## config.mk

```make
export PLATFORM = asap7
export DESIGN_NAME = riscv32ima_mem_arb
export DESIGN_NICKNAME = d
export VERILOG_FILES = /design/src/rtl/riscv32ima_pkg.sv /design/src/rtl/riscv32ima_arb_pick.sv /design/src/rtl/riscv32ima_mem_arb.sv
export SDC_FILE = /design/constraint.sdc
export NUM_CORES = 1
export LEC_CHECK = 0
export BUFFER_PORTS_ARGS = -buffer_cell BUFx2_ASAP7_75t_R
export CORE_AREA = 1.2 1.2 22.3 22.5
export CORNER = TC
export CTS_BUF_LIST = BUFx4_ASAP7_75t_R BUFx8_ASAP7_75t_R BUFx16f_ASAP7_75t_R
export CTS_CLUSTER_DIAMETER = 8
export CTS_CLUSTER_SIZE = 8
export DETAILED_ROUTE_END_ITERATION = 10
export DIE_AREA = 0 0 23.5 23.7
export GPL_ROUTABILITY_DRIVEN = 0
export SLEW_MARGIN = 10
export SYNTH_ARGS = -nofsm -noshare
export SYNTH_HDL_FRONTEND = slang
export SYNTH_HIERARCHICAL = 1
export SYNTH_MINIMUM_KEEP_SIZE = 0
export SYNTH_SLANG_ARGS = --single-unit
```

## constraint.sdc

```tcl
# times in ps, capacitances in fF
create_clock -name clk -period 1390 [get_ports clk]
set_input_delay 417 -clock clk [delete_from_list [all_inputs] [get_ports clk]]
set_output_delay 417 -clock clk [all_outputs]
set_load 5 [all_outputs]
```

## src/rtl/riscv32ima_pkg.sv

```systemverilog
// Shared types for the riscv32ima instruction/data memory arbiter.
// The request struct widths are the widest the arbiter carries; the top narrows them to its parameters.
package riscv32ima_pkg;

    localparam int REQ_AW = 32;
    localparam int REQ_DW = 64;

    typedef enum logic [1:0] {
        IDLE   = 2'd0,
        HOLD_I = 2'd1,
        HOLD_D = 2'd2
    } arb_state_t;

    typedef enum logic {
        OWN_I = 1'b0,
        OWN_D = 1'b1
    } owner_t;

    typedef struct packed {
        logic              ncs;
        logic              nwe;
        logic [REQ_AW-1:0] addr;
        logic [REQ_DW-1:0] wdata;
        logic [REQ_DW-1:0] wmask;
    } req_t;

    localparam req_t REQ_NONE = '{ncs: 1'b1, nwe: 1'b1, addr: '0, wdata: '0, wmask: '0};

    // Width of a counter that must hold values 0..max_val.
    function automatic int cnt_width(input int max_val);
        return (max_val < 1) ? 1 : $clog2(max_val + 1);
    endfunction

endpackage

```

## src/rtl/riscv32ima_arb_pick.sv

```systemverilog
// Combinational grant selector: d-priority with a fetch starvation bound, or round-robin under RISCV32IMA_ARB_RR_EN.
// Zero latency; no backpressure of its own, the top freezes the grant while memory stalls.
module riscv32ima_arb_pick
    import riscv32ima_pkg::*;
#(
    parameter int MAX_WAIT = 7,
    parameter int WAIT_W   = cnt_width(MAX_WAIT)
) (
    input  logic              i_req,
    input  logic              d_req,
`ifdef RISCV32IMA_ARB_RR_EN
    input  owner_t            last_grant,
`else
    input  logic [WAIT_W-1:0] wait_cnt,
`endif
    output logic              gnt_vld,
    output owner_t            gnt_own
);

    always_comb begin
        gnt_vld = i_req | d_req;
        gnt_own = OWN_I;
`ifdef RISCV32IMA_ARB_RR_EN
        if (i_req && d_req) begin
            gnt_own = (last_grant == OWN_I) ? OWN_D : OWN_I;
        end else if (d_req) begin
            gnt_own = OWN_D;
        end
`else
        // A fetch that has lost MAX_WAIT times in a row is forced through.
        if (d_req && !(i_req && (wait_cnt == WAIT_W'(MAX_WAIT)))) begin
            gnt_own = OWN_D;
        end
`endif
    end

endmodule

```

## src/rtl/riscv32ima_mem_arb.sv

```systemverilog
// Shares one single-ported memory between fetch (i_*) and data (d_*) ports; RISCV32IMA_ARB_RR_EN selects round-robin.
// Zero added request latency, read data routed one cycle after accept; grant frozen while m_stall, loser sees stall=1.
module riscv32ima_mem_arb
    import riscv32ima_pkg::*;
#(
    parameter int ADDR_WIDTH = 32,
    parameter int DATA_WIDTH = 64,
    parameter int MAX_WAIT   = 7
) (
    input  logic                  clk,
    input  logic                  rst,
    input  logic                  i_ncs,
    input  logic                  i_nwe,
    input  logic [ADDR_WIDTH-1:0] i_addr,
    input  logic [DATA_WIDTH-1:0] i_wdata,
    input  logic [DATA_WIDTH-1:0] i_wmask,
    output logic [DATA_WIDTH-1:0] i_rdata,
    output logic                  i_stall,
    input  logic                  d_ncs,
    input  logic                  d_nwe,
    input  logic [ADDR_WIDTH-1:0] d_addr,
    input  logic [DATA_WIDTH-1:0] d_wdata,
    input  logic [DATA_WIDTH-1:0] d_wmask,
    output logic [DATA_WIDTH-1:0] d_rdata,
    output logic                  d_stall,
    output logic                  m_ncs,
    output logic                  m_nwe,
    output logic [ADDR_WIDTH-1:0] m_addr,
    output logic [DATA_WIDTH-1:0] m_wdata,
    output logic [DATA_WIDTH-1:0] m_wmask,
    input  logic [DATA_WIDTH-1:0] m_rdata,
    input  logic                  m_stall
);

    localparam int WAIT_W = cnt_width(MAX_WAIT);

    arb_state_t state_q, state_d;
    owner_t     rsp_owner_q, rsp_owner_d;
    logic       rsp_rd_q, rsp_rd_d;

    logic   i_req, d_req;
    logic   pick_vld, gnt_vld, accept;
    owner_t pick_own, gnt_own;
    req_t   i_rq, d_rq, m_rq;

    assign i_req = ~i_ncs;
    assign d_req = ~d_ncs;

`ifdef RISCV32IMA_ARB_RR_EN
    owner_t last_grant_q, last_grant_d;
`else
    logic [WAIT_W-1:0] wait_cnt_q, wait_cnt_d;
`endif

    riscv32ima_arb_pick #(
        .MAX_WAIT (MAX_WAIT),
        .WAIT_W   (WAIT_W)
    ) u_pick (
        .i_req      (i_req),
        .d_req      (d_req),
`ifdef RISCV32IMA_ARB_RR_EN
        .last_grant (last_grant_q),
`else
        .wait_cnt   (wait_cnt_q),
`endif
        .gnt_vld    (pick_vld),
        .gnt_own    (pick_own)
    );

    always_comb begin
        gnt_vld = 1'b0;
        gnt_own = OWN_I;
        case (state_q)
            IDLE: begin
                gnt_vld = pick_vld;
                gnt_own = pick_own;
            end
            HOLD_I: begin
                gnt_vld = 1'b1;
                gnt_own = OWN_I;
            end
            HOLD_D: begin
                gnt_vld = 1'b1;
                gnt_own = OWN_D;
            end
            default: begin
                gnt_vld = 1'b0;
                gnt_own = OWN_I;
            end
        endcase
        state_d = IDLE;
        if (gnt_vld && m_stall) begin
            state_d = (gnt_own == OWN_I) ? HOLD_I : HOLD_D;
        end
    end

    always_comb begin
        i_rq = '{ncs: i_ncs, nwe: i_nwe, addr: REQ_AW'(i_addr),
                 wdata: REQ_DW'(i_wdata), wmask: REQ_DW'(i_wmask)};
        d_rq = '{ncs: d_ncs, nwe: d_nwe, addr: REQ_AW'(d_addr),
                 wdata: REQ_DW'(d_wdata), wmask: REQ_DW'(d_wmask)};
        m_rq = REQ_NONE;
        if (gnt_vld) begin
            m_rq = (gnt_own == OWN_I) ? i_rq : d_rq;
        end
    end

    assign m_ncs   = m_rq.ncs;
    assign m_nwe   = m_rq.nwe;
    assign m_addr  = m_rq.addr[ADDR_WIDTH-1:0];
    assign m_wdata = m_rq.wdata[DATA_WIDTH-1:0];
    assign m_wmask = m_rq.wmask[DATA_WIDTH-1:0];

    assign accept  = gnt_vld & ~m_stall;
    // A requester is released only when it holds the grant and memory takes it.
    assign i_stall = i_req & ~(gnt_vld && (gnt_own == OWN_I) && !m_stall);
    assign d_stall = d_req & ~(gnt_vld && (gnt_own == OWN_D) && !m_stall);

    always_comb begin
        rsp_rd_d    = accept & m_rq.nwe;
        rsp_owner_d = gnt_own;
    end

    assign i_rdata = (rsp_rd_q && (rsp_owner_q == OWN_I)) ? m_rdata : '0;
    assign d_rdata = (rsp_rd_q && (rsp_owner_q == OWN_D)) ? m_rdata : '0;

`ifdef RISCV32IMA_ARB_RR_EN
    always_comb begin
        last_grant_d = accept ? gnt_own : last_grant_q;
    end
`else
    always_comb begin
        wait_cnt_d = wait_cnt_q;
        if (i_ncs || (accept && (gnt_own == OWN_I))) begin
            wait_cnt_d = '0;
        end else if (gnt_vld && (gnt_own == OWN_D) && (wait_cnt_q != WAIT_W'(MAX_WAIT))) begin
            wait_cnt_d = wait_cnt_q + 1'b1;
        end
    end
`endif

    always_ff @(posedge clk) begin
        if (rst) begin
            state_q      <= IDLE;
            rsp_rd_q     <= 1'b0;
            rsp_owner_q  <= OWN_I;
`ifdef RISCV32IMA_ARB_RR_EN
            last_grant_q <= OWN_I;
`else
            wait_cnt_q   <= '0;
`endif
        end else begin
            state_q      <= state_d;
            rsp_rd_q     <= rsp_rd_d;
            rsp_owner_q  <= rsp_owner_d;
`ifdef RISCV32IMA_ARB_RR_EN
            last_grant_q <= last_grant_d;
`else
            wait_cnt_q   <= wait_cnt_d;
`endif
        end
    end

endmodule

```

## asap7_excerpts/config.mk

```make
# Some lines of asap7/config.mk
# The design's config.mk overrides what is set with ?=.
export DONT_USE_CELLS          = *x1p*_ASAP7* *xp*_ASAP7*
export DONT_USE_CELLS          += SDF* ICG*
export IO_PLACER_H             ?= M4
export IO_PLACER_V             ?= M5
export PLACE_DENSITY ?= 0.60
export MIN_ROUTING_LAYER       ?= M2
export MIN_CLK_ROUTING_LAYER   ?= M4
export MAX_ROUTING_LAYER       ?= M7
```

## asap7_excerpts/tech.lef

```lef
# Some lines of asap7/lef/asap7_tech_1x_201209.lef
LAYER M1
  TYPE ROUTING ;
  DIRECTION VERTICAL ;
  PITCH 0.036 ;
  WIDTH 0.018 ;
END M1
LAYER M2
  TYPE ROUTING ;
  DIRECTION HORIZONTAL ;
  WIDTH 0.018 ;
  PITCH 0.045 0.036 ;
END M2
LAYER M3
  TYPE ROUTING ;
  DIRECTION VERTICAL ;
  PITCH 0.036 ;
  WIDTH 0.018 ;
END M3
LAYER M4
  TYPE ROUTING ;
  DIRECTION HORIZONTAL ;
  PITCH 0.048 ;
  WIDTH 0.024 ;
END M4
LAYER M5
  TYPE ROUTING ;
  DIRECTION VERTICAL ;
  PITCH 0.048 ;
  WIDTH 0.024 ;
END M5
LAYER M6
  TYPE ROUTING ;
  DIRECTION HORIZONTAL ;
  PITCH 0.064 ;
  WIDTH 0.032 ;
END M6
LAYER M7
  TYPE ROUTING ;
  DIRECTION VERTICAL ;
  PITCH 0.064 ;
  WIDTH 0.032 ;
  TYPE ROUTING ;
  DIRECTION VERTICAL ;
END M7
# Some lines of asap7/lef/asap7sc7p5t_28_R_1x_220121a.lef
SITE asap7sc7p5t
  CLASS CORE ;
  SIZE 0.054 BY 0.270 ;
END asap7sc7p5t
```

## asap7_excerpts/setRC.tcl

```tcl
# Some lines of asap7/setRC.tcl
# kohm/um and fF/um, for estimates until the routed wires are extracted.
set_layer_rc -layer M2 -resistance 4.62311E-02 -capacitance 1.84542E-01
set_layer_rc -layer M3 -resistance 3.63251E-02 -capacitance 1.53955E-01
set_layer_rc -layer M4 -resistance 2.03083E-02 -capacitance 1.89434E-01
set_layer_rc -layer M5 -resistance 1.93005E-02 -capacitance 1.71593E-01
set_layer_rc -layer M6 -resistance 1.18619E-02 -capacitance 1.76146E-01
set_layer_rc -layer M7 -resistance 1.25311E-02 -capacitance 1.47030E-01
set_wire_rc -signal -resistance 3.23151E-02 -capacitance 1.73323E-01
set_wire_rc -clock -resistance 5.13971E-02 -capacitance 1.44549E-01
```

## asap7_excerpts/cells.lib

```liberty
/* Excerpt of the cell library that the flow read, with its values unchanged. It holds, for a
   selection of cell families, the type with the most total area after synthesis of the first run.
   Some cells of the worst setup path after synthesis of the first run are included. Delay tables
   are given for some arcs of that path, cut to the rows and columns near its slews and loads. Units
   and nominal conditions, the same in each file, are given once. Other cells, attributes and tables
   are omitted. */
/* asap7/lib/NLDM/asap7sc7p5t_INVBUF_RVT_TT_nldm_220122.lib.gz */
library (asap7sc7p5t_INVBUF_RVT_TT_nldm_211120) {
  delay_model : table_lookup;
  capacitive_load_unit (1,ff);
  leakage_power_unit : "1pW";
  time_unit : "1ps";
  voltage_unit : "1V";
  nom_temperature : 25;
  nom_voltage : 0.7;
  operating_conditions (PVT_0P7V_25C) {
    process : 1;
    temperature : 25;
    voltage : 0.7;
  }
  lu_table_template (delay_template_7x7_x1) {
    variable_1 : input_net_transition;
    variable_2 : total_output_net_capacitance;
  }
  cell (BUFx2_ASAP7_75t_R) {
    area : 0.0729;
    leakage_power () {
      value : 136.426;
    }
    pin (Y) {
      direction : output;
      function : "A";
    }
    pin (A) {
      direction : input;
      capacitance : 0.534279;
    }
  }
  cell (INVx1_ASAP7_75t_R) {
    area : 0.04374;
    pin (Y) {
      direction : output;
      function : "!A";
      timing () {
        related_pin : "A";
        timing_sense : negative_unate;
        timing_type : combinational;
        cell_rise (delay_template_7x7_x1) {
          index_1 ("5, 10");
          index_2 ("1.44, 2.88");
          values ( \
            "9.84125, 15.5755", \
            "11.6159, 17.3129" \
          );
        }
      }
    }
    pin (A) {
      direction : input;
      capacitance : 0.619928;
    }
  }
}
/* asap7/lib/NLDM/asap7sc7p5t_OA_RVT_TT_nldm_211120.lib.gz */
library (asap7sc7p5t_OA_RVT_TT_nldm_211120) {
  lu_table_template (delay_template_7x7_x1) {
    variable_1 : input_net_transition;
    variable_2 : total_output_net_capacitance;
  }
  cell (OA21x2_ASAP7_75t_R) {
    area : 0.10206;
    leakage_power () {
      value : 177.822;
    }
    pin (Y) {
      direction : output;
      function : "(A1 * B) + (A2 * B)";
      timing () {
        related_pin : "A1";
        timing_sense : positive_unate;
        timing_type : combinational;
        cell_fall (delay_template_7x7_x1) {
          index_1 ("5, 10");
          index_2 ("2.88, 5.76");
          values ( \
            "27.3456, 33.0815", \
            "28.5936, 34.3381" \
          );
        }
      }
    }
    pin (A1) {
      direction : input;
      capacitance : 0.554684;
    }
    pin (A2) {
      direction : input;
      capacitance : 0.584891;
    }
    pin (B) {
      direction : input;
      capacitance : 0.572654;
    }
  }
}
/* asap7/lib/NLDM/asap7sc7p5t_SIMPLE_RVT_TT_nldm_211120.lib.gz */
library (asap7sc7p5t_SIMPLE_RVT_TT_nldm_211120) {
  lu_table_template (delay_template_7x7_x1) {
    variable_1 : input_net_transition;
    variable_2 : total_output_net_capacitance;
  }
  cell (AND2x2_ASAP7_75t_R) {
    area : 0.08748;
    leakage_power () {
      value : 149.786;
    }
    pin (Y) {
      direction : output;
      function : "(A * B)";
    }
    pin (A) {
      direction : input;
      capacitance : 0.483326;
    }
    pin (B) {
      direction : input;
      capacitance : 0.526322;
    }
  }
  cell (AND4x2_ASAP7_75t_R) {
    area : 0.11664;
    pin (Y) {
      direction : output;
      function : "(A * B * C * D)";
      timing () {
        related_pin : "C";
        timing_sense : positive_unate;
        timing_type : combinational;
        cell_rise (delay_template_7x7_x1) {
          index_1 ("5, 10, 20, 40");
          index_2 ("1.44, 2.88");
          values ( \
            "35.3745, 40.118", \
            "36.4583, 41.1861", \
            "38.2882, 43.0265", \
            "41.8059, 46.535" \
          );
        }
      }
    }
    pin (A) {
      direction : input;
      capacitance : 0.594102;
    }
    pin (B) {
      direction : input;
      capacitance : 0.551155;
    }
    pin (C) {
      direction : input;
      capacitance : 0.548683;
    }
    pin (D) {
      direction : input;
      capacitance : 0.565816;
    }
  }
  cell (NOR2x2_ASAP7_75t_R) {
    area : 0.1458;
    pin (Y) {
      direction : output;
      function : "(!A * !B)";
      timing () {
        related_pin : "B";
        timing_sense : negative_unate;
        timing_type : combinational;
        cell_fall (delay_template_7x7_x1) {
          index_1 ("5, 10, 20, 40");
          index_2 ("2.88, 5.76, 11.52");
          values ( \
            "10.0167, 14.8267, 24.2517", \
            "11.6296, 16.5004, 25.9813", \
            "14.945, 20.0166, 29.4381", \
            "19.7415, 26.3428, 36.6075" \
          );
        }
      }
    }
    pin (A) {
      direction : input;
      capacitance : 1.93079;
    }
    pin (B) {
      direction : input;
      capacitance : 2.05083;
    }
  }
}
```

The excerpt's cells in the synthesized netlist of the first run

Cells by type:

| library cell                  | number | area of all instances (µm²) |
|---|---|---|
| AND2x2                        | 390    | 34.117 |
| OA21x2                        | 164    | 16.738 |
| BUFx2                         | 52     | 3.791 |
| INVx1                         | 11     | 0.481 |
| NOR2x2                        | 1      | 0.146 |
| AND4x2                        | 1      | 0.117 |
| types not in the excerpt (15) | 119    | 13.297 |
| all cells                     | 738    | 68.686 |

Worst setup path after synthesis of the first run, arc by arc

Ideal clock, no wire load.

Path kind: input -> output
Input arrival: 417.0 ps

Arcs:

| library cell | pins    | transitions  | input transition (ps) | load (fF) | cell delay (ps) |
|---|---|---|---|---|---|
| INVx1        | A to Y  | fall to rise | 0.0                   | 2.04      | 10.5 |
| AND4x2       | C to Y  | rise to rise | 19.7                  | 2.05      | 40.2 |
| NOR2x2       | B to Y  | rise to fall | 19.6                  | 3.63      | 16.1 |
| OA21x2       | A2 to Y | fall to fall | 19.5                  | 1.20      | 27.5 |
| BUFx6f       | A to Y  | fall to fall | 10.6                  | 6.01      | 20.3 |
| BUFx6f       | A to Y  | fall to fall | 11.5                  | 10.00     | 23.2 |
| BUFx6f       | A to Y  | fall to fall | 16.0                  | 5.26      | 21.7 |
| AND2x2       | B to Y  | fall to fall | 10.8                  | 0.55      | 19.1 |
| OA21x2       | A1 to Y | fall to fall | 7.2                   | 5.00      | 32.1 |

Arrival time: 627.8 ps
Data required time: 973.0 ps
Path slack: 345.2 ps

==> results of run 1 <==
worst max-delay path, delay by kind of cell:
family | cells | cell delay, ps
buffers and inverters | 4 | 106
AO/OA/AOI/OAI | 2 | 79
AND/OR/NAND/NOR | 3 | 105
routing by layer:
metal | up-vias | GRT usage [%] | part of all wire [%]
M7 | - | 0 | 0
M3 | 893 | 12.7 | 39
M1 | 3630 | - | -
M4 | 322 | 5.46 | 17
M5 | 0 | 4.10 | 10
M6 | 0 | 0 | 0
M2 | 4245 | 14.0 | 33
flip-flops by register name (all words and copies together), names as in the netlist:
register     flops
wait_cnt_q       3
state_q          2
rsp_rd_q         1
rsp_owner_q      1
stage by stage:
step / setup slack, ps / cells
after floorplan: 345 / 738
after global placement: 221 / 1516
after detailed placement: 217 / 1516
after CTS: 217 / 1520
after global routing: 201 / 1520
final: 218 / 1520
logic make-up (layout without fill, tap and decap cells):
logic type      after synthesis  count (layout)  share of synthesized area, %
compound gates              173             173                          25.9
flops                         7               7                          2.97
simple gates                473             473                          60.4
buf+inv                      85             711                          10.7
worst max-delay path by stage:
stage | slack [ps] | endpoint | startpoint | depth (start not counted)
final | 218 | m_wdata[60] | i_ncs | 9
after floorplan | 345 | m_addr[0] | i_ncs | 9
after global placement | 221 | m_wmask[23] | i_ncs | 9
after CTS | 217 | m_wmask[47] | i_ncs | 9
after global routing | 201 | m_wdata[40] | i_ncs | 9
after detailed placement | 217 | m_wmask[47] | i_ncs | 9
cells in the mapped netlist:
cell        n  share of area [%]
OR2x4       1               0.17
AOI21x1     1               0.17
AND3x1     68                8.7
NOR2x2      1               0.21
DFFHQNx1    7                3.0
OA21x2    164                 24
INVx1      11               0.70
INVx2       1              0.085
OR2x2       1               0.13
BUFx2      52                5.5
OA211x2     3               0.51
OR3x1       3               0.38
BUFx6f     20                4.2
BUFx3       1               0.13
NOR2x1      4               0.51
AO21x1      3               0.38
AO211x2     1               0.34
AND2x2    390                 50
NAND2x1     4               0.51
OAI21x1     1               0.17
AND4x2      1               0.17
where the power goes:
group,internal (mW),leakage (nW),switching (mW)
Combinational,0.0643,121,0.0651
Clock,0.00403,0.409,0.00272
Sequential,0.00631,1.61,0.00137
Total,0.0747,123,0.0692
layout make-up:
type	instances	area, um2
repair buffers	695	51.0
flip-flops and latches	7	2.06
well taps	156	4.55
clock inverters	1	0.0583
inverters	12	0.554
clock buffers	3	0.306
fillers	2018	325
multi-input cells	646	59.3
==> summary.md, run 1 <==
| Metric | Value |
|---|---|
| CP cell instances | BUFx2 > INVx1 > AND4x2 > NOR2x2 > OA21x2 > BUFx6f > AND2x2 > OA21x2 > BUFx2 |
| Root buffer cell | BUFx4 |
| Hold path depth | 2 |
| Slowest stage delay, CP | 55 ps |
| Maximum vdd ir drop | 0.345 mV |
| DR DRC count | 0 |
| Vias in the first global route | 8906 |
| RR Endpoint | rsp_rd_q |
| Startpoint class of the critical path | input pin |
| Port bufs | ~700 |
| Global route overflow | 0 |
| R2R cell count | 7 |
| Fin area | 118 um2 |
| Area delta synth->final | 71.6% |
| Worst reg2reg startpoint | wait_cnt_q[1] |
| Worst slew pin tran | 350 ps |
| Routed WL per cell | 2.40 um |
| Iteration-0 DRC Markers | 125 |
| Overall global routing resource usage | 7.28% |
| Drt pass-1 iters | 4 |
| Top Ports | roughly 680 |
| Arrival @ worst endpoint | 755 ps |
| RSZ-0062 raised after global routing | false |
| Crit path kind | input pin to primary output |
| # clock sinks | 7 |
| CTS resizes | 0 |
| # diodes | 0 |
| Synthesized area per cell | around 0.093 um2 |
| Row count | 78 |
| Failing checks | max-slew violations |
| Setup Fix Bufs, Post-CTS | 0 |
| Setup crit end kind | primary output |
| Worst Hold Launch | wait_cnt_q[1] |
| Most common cell after layout, fill and taps aside | BUFx2 |
| Dpl cell area | 118 um2 |
| DP HPWL | 3180 um |
| # setup viols final | 0 |
| Final Skew | 1.62 ps |
| Most frequent cells in the layout | BUFx2 (682), AND2x2 (390), OA21x2 (164) |
| Tot Pwr | 0.144 mW |
| CP required | 973 ps |
| Status | finished with violations |
| Achievable frequency | between 0.8 and 0.9 GHz |
| Core area | 442 um2 |
| Cell variety after synth | 21 |
| Synth Cell Area | 68.7 um2 |
| Sequential cell area fraction in the yosys report | under 10% |
| Length of routed wiring on M2 | between 1000 and 1500 um |
| Pins Over Slew Limit | 47 |
| Clock Latency Late Sink | 47 ps |
| Relative slew slack | -9.27% |
| First-pass GRT wire length | 5180 um |
| TNS Setup | 0 ps |
| YS warnings | 33 |
| Share of post-route cells with drive strength above 1 | roughly 93% |
| CTS max path bufs | 2 |
| Remaining antenna violation count | 0 |
| Min-Delay Path Class | flip-flop to flip-flop |
| Mapped Cells | 738 |
| DR vias | 9090 |
| CTS buffer count | 3 |
| Min cycle time layout | about 1200 ps |
| Max Cap Viol | 0 |
| CTS tree | built |
| Clock transition at path regs | about 15 ps |
| Layout Utilization | 26.6% |
| Pleak | 123 nW |
| Initial Util | 15.5% |
| Die W | 23.5 um |
| Hold_buf cts | 0 |
| Die area | 557 um2 |
| Largest net degree at the start of global routing | 117 |
| PD cells | 1220 nW/um2 |
| Total length of routed M3 wires | 1440 um |
| FF-to-FF setup slack | around 1000 ps |
| Hold Path End | wait_cnt_q[1] |
| Layout Nets | 1756 |
| Final hold violation count | 0 |
| Post-route clock period utilization | 84.3% |
| WHS | 79.8 ps |
| DR vias/cell | 5.98 |
| Syn nets | 1129 |
| Worst-path cell with the longest stage delay | OA21x2 |
| CP Max Fanout | 66 |
| WL final | 3650 um |
| Die span in y | 23.7 um |
| Synth Register Bits | 7 |
| H-Tree Level Count | 1 |
| WL M4 | 632 um |
Power figures use the tool's default switching activity.
==> run 2, diff against run 1 <==
Settings changed: CORE_AREA 1.2 1.2 22.3 22.5 to 1.2 1.2 22.2 22.4, DIE_AREA 0 0 23.5 23.7 to 0 0 23.4 23.6.
Clock period 1390 ps to 1130 ps, I/O delays scaled along.
==> run 2 against run 1 <==
The flow now finishes without violations. Hold slack worse by 1.0 ps. Routed wire length down 2.4%. Global-route usage about the same. Setup slack lost 87 ps. Cell area is essentially flat. Clock power is 19% higher. Sequential cell count unchanged. Cell count fell by 0.20%. Core utilization is 0.41 points higher. Largest cell class unchanged. Clock skew fell by 0.13 ps.
==> summary.md, run 2 (synthesis results as in run 1) <==
| Metric | Value |
|---|---|
| Status | complete, no violations |
| CP required | 791 ps |
| Slowest stage delay, CP | around 58 ps |
| Gr busiest metal | M2 |
| WL M4 | 608 um |
| Pleak | ~120 nW |
| Most frequent cells in the layout | BUFx2 (682), AND2x2 (390), OA21x2 (164) |
| Final Skew | 1.49 ps |
| Largest registers | wait_cnt_q (3), state_q (2) |
| DR DRC count | 0 |
| CTS max path bufs | 2 |
| WL final | 3560 um |
| RSZ-0062 raised after global routing | false |
| Setup crit end kind | primary output |
| Die area | 552 um2 |
| H-Tree Level Count | 1 |
| Worst-path cell with the longest stage delay | OAI21x1 |
| Final hold violation count | 0 |
| Worst reg2reg startpoint | wait_cnt_q[1] |
| # diodes | 0 |
| Share of post-route cells with drive strength above 1 | between 90% and 100% |
| DP HPWL | ~3100 um |
| Die span in y | 23.6 um |
| Clock Latency Late Sink | 47 ps |
| Worst slew pin tran | 277 ps |
| Global route overflow | 0 |
| CTS buffer count | 3 |
| R2R cell count | 7 |
| DR vias/cell | 5.99 |
| RR Endpoint | rsp_rd_q |
| Most common cell after layout, fill and taps aside | BUFx2 |
| Root buffer cell | BUFx4 |
| M4 usage | about 5.3% |
| GR Util M2 | 13.9% |
| CTS resizes | 0 |
| Maximum vdd ir drop | between 0.3 and 0.4 mV |
| Crit path depth | 9 |
| Critical path capture point | m_addr[3] |
| Post-route clock period utilization | 88.4% |
| First-pass GRT wire length | 5150 um |
| Remaining antenna violation count | 0 |
| Crit path kind | input pin to primary output |
| Port bufs | 682 |
| Relative slew slack | a little over an eighth |
| CP cell instances | BUFx2 > INVx1 > AND4x2 > NOR2x2 > OAI21x1 > BUFx10 > AND2x2 > OA21x2 > BUFx2 |
| Die W | 23.4 um |
| Vias in the first global route | 8985 |
| Min cycle time layout | 999 ps |
| CTS tree | built |
| Row count | 77 |
| Clock transition at path regs | 14 ps |
| Layout Nets | 1755 |
| Area delta synth->final | 71.6% |
| Achievable frequency | ~1.0 GHz |
| Drt pass-1 iters | 3 |
| WHS | 78.8 ps |
| Min-Delay Path Class | flip-flop to flip-flop |
| FF-to-FF setup slack | 786 ps |
| PD cells | 1490 nW/um2 |
| CP Max Fanout | 61 |
| Hold_buf cts | 0 |
| Layout Utilization | 27.1% |
| Bufs and invs on worst path | 4 |
| DR vias | 9093 |
| Max Cap Viol | 0 |
| Routed WL per cell | about 2.3 um |
| # clock sinks | 7 |
| Overall global routing resource usage | 7.27% |
| Biggest register | wait_cnt_q |
| Initial Util | about 16% |
| Setup Fix Bufs, Post-CTS | 0 |
| Total length of routed M3 wires | 1410 um |
| Crit-path leading delay family | buffers and inverters |
| Startpoint class of the critical path | input pin |
| Largest net degree at the start of global routing | 105 |
| Worst Setup SP | i_ncs |
| Most used cell, CP | BUFx2 |
| Length of routed wiring on M2 | ~1200 um |
| Arrival @ worst endpoint | 660 ps |
| Top Ports | 683 |
| TNS Setup | 0 ps |
| Pins Over Slew Limit | 0 |
| M3 global-route usage | 12.7% |
| # setup viols final | 0 |
| Fillers | 1979 |
| Iteration-0 DRC Markers | 71 |
| Core area | ~440 um2 |
| Max reg flops | 3 |
run 2: changes by cell type in the layout (fill, tap and decap cells not counted), sizes merged:
cell / delta
BUF: -1
run 2: how the worst min path moves through the flow:
stage               slack [ps]             to           from  cells past startpoint
floorplan                   74  wait_cnt_q[2]  wait_cnt_q[2]                      2
global placement            79  wait_cnt_q[2]  wait_cnt_q[2]                      2
detailed placement          77  wait_cnt_q[2]  wait_cnt_q[2]                      2
CTS                         79  wait_cnt_q[1]  wait_cnt_q[1]                      2
global route                81  wait_cnt_q[1]  wait_cnt_q[1]                      2
finish                      79  wait_cnt_q[2]  wait_cnt_q[2]                      2
run 2: area by class of cell:
cell class                      instances  area [um2]  share of cell area [%]
Clock buffer                            3       0.306                   0.260
Clock inverter                          1      0.0583                  0.0495
Inverter                               12       0.554                   0.470
Multi-Input combinational cell        646        59.3                    50.3
Sequential cell                         7        2.06                    1.74
Tap cell                              154        4.49                    3.81
Timing Repair Buffer                  694        51.1                    43.3
run 2: tightest hold or removal path, cell delays in order (launching register included):
cell,delay (ps)
DFFHQNx1,53
INVx1,15
OA21x2,25
run 2: where the power goes:
part / total (mW) / leakage [nW] / internal (mW) / switching (mW)
sequential: 0.00814 / 1.61 / 0.00777 / 0.000374
clock: 0.00806 / 0.409 / 0.00495 / 0.00310
combinational: 0.160 / 121 / 0.0790 / 0.0808
run 2: per-layer routing:
| layer | vias to the layer above | share of wire (%) |
|---|---|---|
| M1 | 3628 | - |
| M3 | 856 | 40 |
| M4 | 318 | 17 |
| M7 | - | 0 |
| M5 | 4 | 11 |
| M6 | 0 | 0 |
| M2 | 4287 | 32 |
run 2: per-stage QoR:
step / cell area [um2] / total power [mW] / setup slack [ps] / instances
6_report: 118 / 0.176 / 131 / 1517
3_3_place_gp: 117 / 0.168 / 140 / 1513
3_5_place_dp: 117 / 0.169 / 134 / 1513
5_1_grt: 118 / 0.183 / 113 / 1517
2_1_floorplan: 68.7 / 0.118 / 241 / 738
4_1_cts: 118 / 0.177 / 134 / 1517
==> run 3, diff against run 2 <==
Settings changed: RECOVER_POWER set to 100.
==> run 3 against run 2 <==
Count of clock-buffer cells in the layout unchanged. Global-route usage unchanged. Total power about the same. Fmax is 5.0% lower. Clock skew rose by 0.21 ps. Critical endpoint is now m_addr[2]. Largest cell class unchanged.
==> summary.md, run 3 (synthesis results as in run 1) <==
| Metric | Value |
|---|---|
| Final hold violation count | 0 |
| Max Cap Viol | 0 |
| # diodes | 0 |
| DR DRC count | 0 |
| Fillers | 1984 |
| Remaining antenna violation count | 0 |
| CTS tree | built |
| Setup Fix Bufs, Post-CTS | 0 |
| Worst reg2reg startpoint | wait_cnt_q[1] |
| Critical path capture point | m_addr[2] |
| Root buffer cell | BUFx4 |
| CTS buffer count | 3 |
| Layout Nets | 1755 |
| Maximum vdd ir drop | 0.377 mV |
| Min cycle time layout | 1052 ps |
| TNS Setup | 0 ps |
| Multi-input gate area | 59.3 um2 |
| DR vias/cell | approximately 6.0 |
| Drt pass-1 iters | 3 |
| Global route overflow | 0 |
| Hold_buf cts | 0 |
| Reg area | between 2 and 2.5 um2 |
| Most common cell after layout, fill and taps aside | BUFx2 |
| WL final | 3570 um |
| Relative slew slack | between 10% and 20% |
| Status | complete, no violations |
| Share of post-route cells with drive strength above 1 | 92.6% |
| WHS | 78.8 ps |
| Overall global routing resource usage | under 10% |
| Die W | around 23 um |
| FF-to-FF setup slack | roughly 760 ps |
| Iteration-0 DRC Markers | 87 |
| # clock sinks | 7 |
| Achievable frequency | 0.951 GHz |
| Biggest register | wait_cnt_q |
| Largest registers | wait_cnt_q (3), state_q (2) |
| Die area | roughly 550 um2 |
| Core area | 436 um2 |
| Crit path kind | input pin to primary output |
| Tot Pwr | 0.176 mW |
| Top Ports | 683 |
| Arrival @ worst endpoint | 713 ps |
| Hold path depth | 2 |
| CTS max path bufs | 2 |
| Vias in the first global route | 8985 |
| Initial Util | 15.8% |
| CTS resizes | 0 |
| Max reg flops | 3 |
| Setup crit end kind | primary output |
| Routed WL per cell | ~2.4 um |
| Worst slew pin tran | 273 ps |
| Startpoint class of the critical path | input pin |
| Clock Latency Late Sink | about 47 ps |
| DR vias | 9109 |
| Row count | between 70 and 80 |
| Post-route clock period utilization | 93.1% |
| PD cells | 1500 nW/um2 |
| CP Max Fanout | 65 |
| First-pass GRT wire length | just over 5000 um |
| # setup viols final | 0 |
| Final Skew | 1.70 ps |
| Largest net degree at the start of global routing | 105 |
| CP required | 791 ps |
| Port bufs | 682 |
| RSZ-0062 raised after global routing | false |
| DP HPWL | roughly 3100 um |
| Pleak | around 120 nW |
| Worst Setup SP | i_ncs |
| Most frequent cells in the layout | BUFx2 (689), AND2x2 (390), OA21x2 (164) |
| Pins Over Slew Limit | 0 |
| Min-Delay Path Class | flip-flop to flip-flop |
| RR Endpoint | rsp_rd_q |
| Layout Utilization | 27.0% |
| Clock transition at path regs | 14 ps |
| Area delta synth->final | 71.2% |
| H-Tree Level Count | 1 |
| R2R cell count | 7 |
| Die span in y | approximately 24 um |
[run 3: through the flow]
stage / std cells / setup WS (ps) / area [um2]
global route: 1517 / 67.0 / 118
floorplan: 738 / 241 / 68.7
finish: 1517 / 78.1 / 118
global placement: 1513 / 140 / 117
detailed placement: 1513 / 134 / 117
CTS: 1517 / 134 / 118
[run 3: where the power goes]
group	switching (mW)	internal, mW
Sequential	0.000374	0.00777
Clock	0.00305	0.00495
Combinational	0.0807	0.0790
Total	0.0841	0.0917
[run 3: final cells by class]
class | instances | area share (%)
Timing Repair Buffer | 694 | 43.3
Clock buffer | 3 | 0.260
Inverter | 12 | 0.471
Multi-Input combinational cell | 646 | 50.4
Clock inverter | 1 | 0.0496
Tap cell | 154 | 3.82
Sequential cell | 7 | 1.75
[run 3: worst min-delay path by stage]
stage / start / endpoint
after floorplan: wait_cnt_q[2] / wait_cnt_q[2]
after global placement: wait_cnt_q[2] / wait_cnt_q[2]
after detailed placement: wait_cnt_q[2] / wait_cnt_q[2]
after CTS: wait_cnt_q[1] / wait_cnt_q[1]
after global routing: wait_cnt_q[1] / wait_cnt_q[1]
final: wait_cnt_q[2] / wait_cnt_q[2]
[run 3: routing by layer]
| layer | track usage (%) | wire length, um |
|---|---|---|
| M2 | 13.9 | 1160 |
| M3 | 12.7 | 1420 |
| M4 | 5.30 | 603 |
| M5 | 4.30 | 388 |
| M6 | 0 | 0 |
| M7 | 0 | 0 |
[run 3: critical path, cell delays in order]
cell and delay (ps):
BUFx2 17, INVx1 16, AND4x2 38, NOR2x1 22
OA21x2 48, BUFx2 76, AND2x2 58, OA21x2 24
BUFx2 29
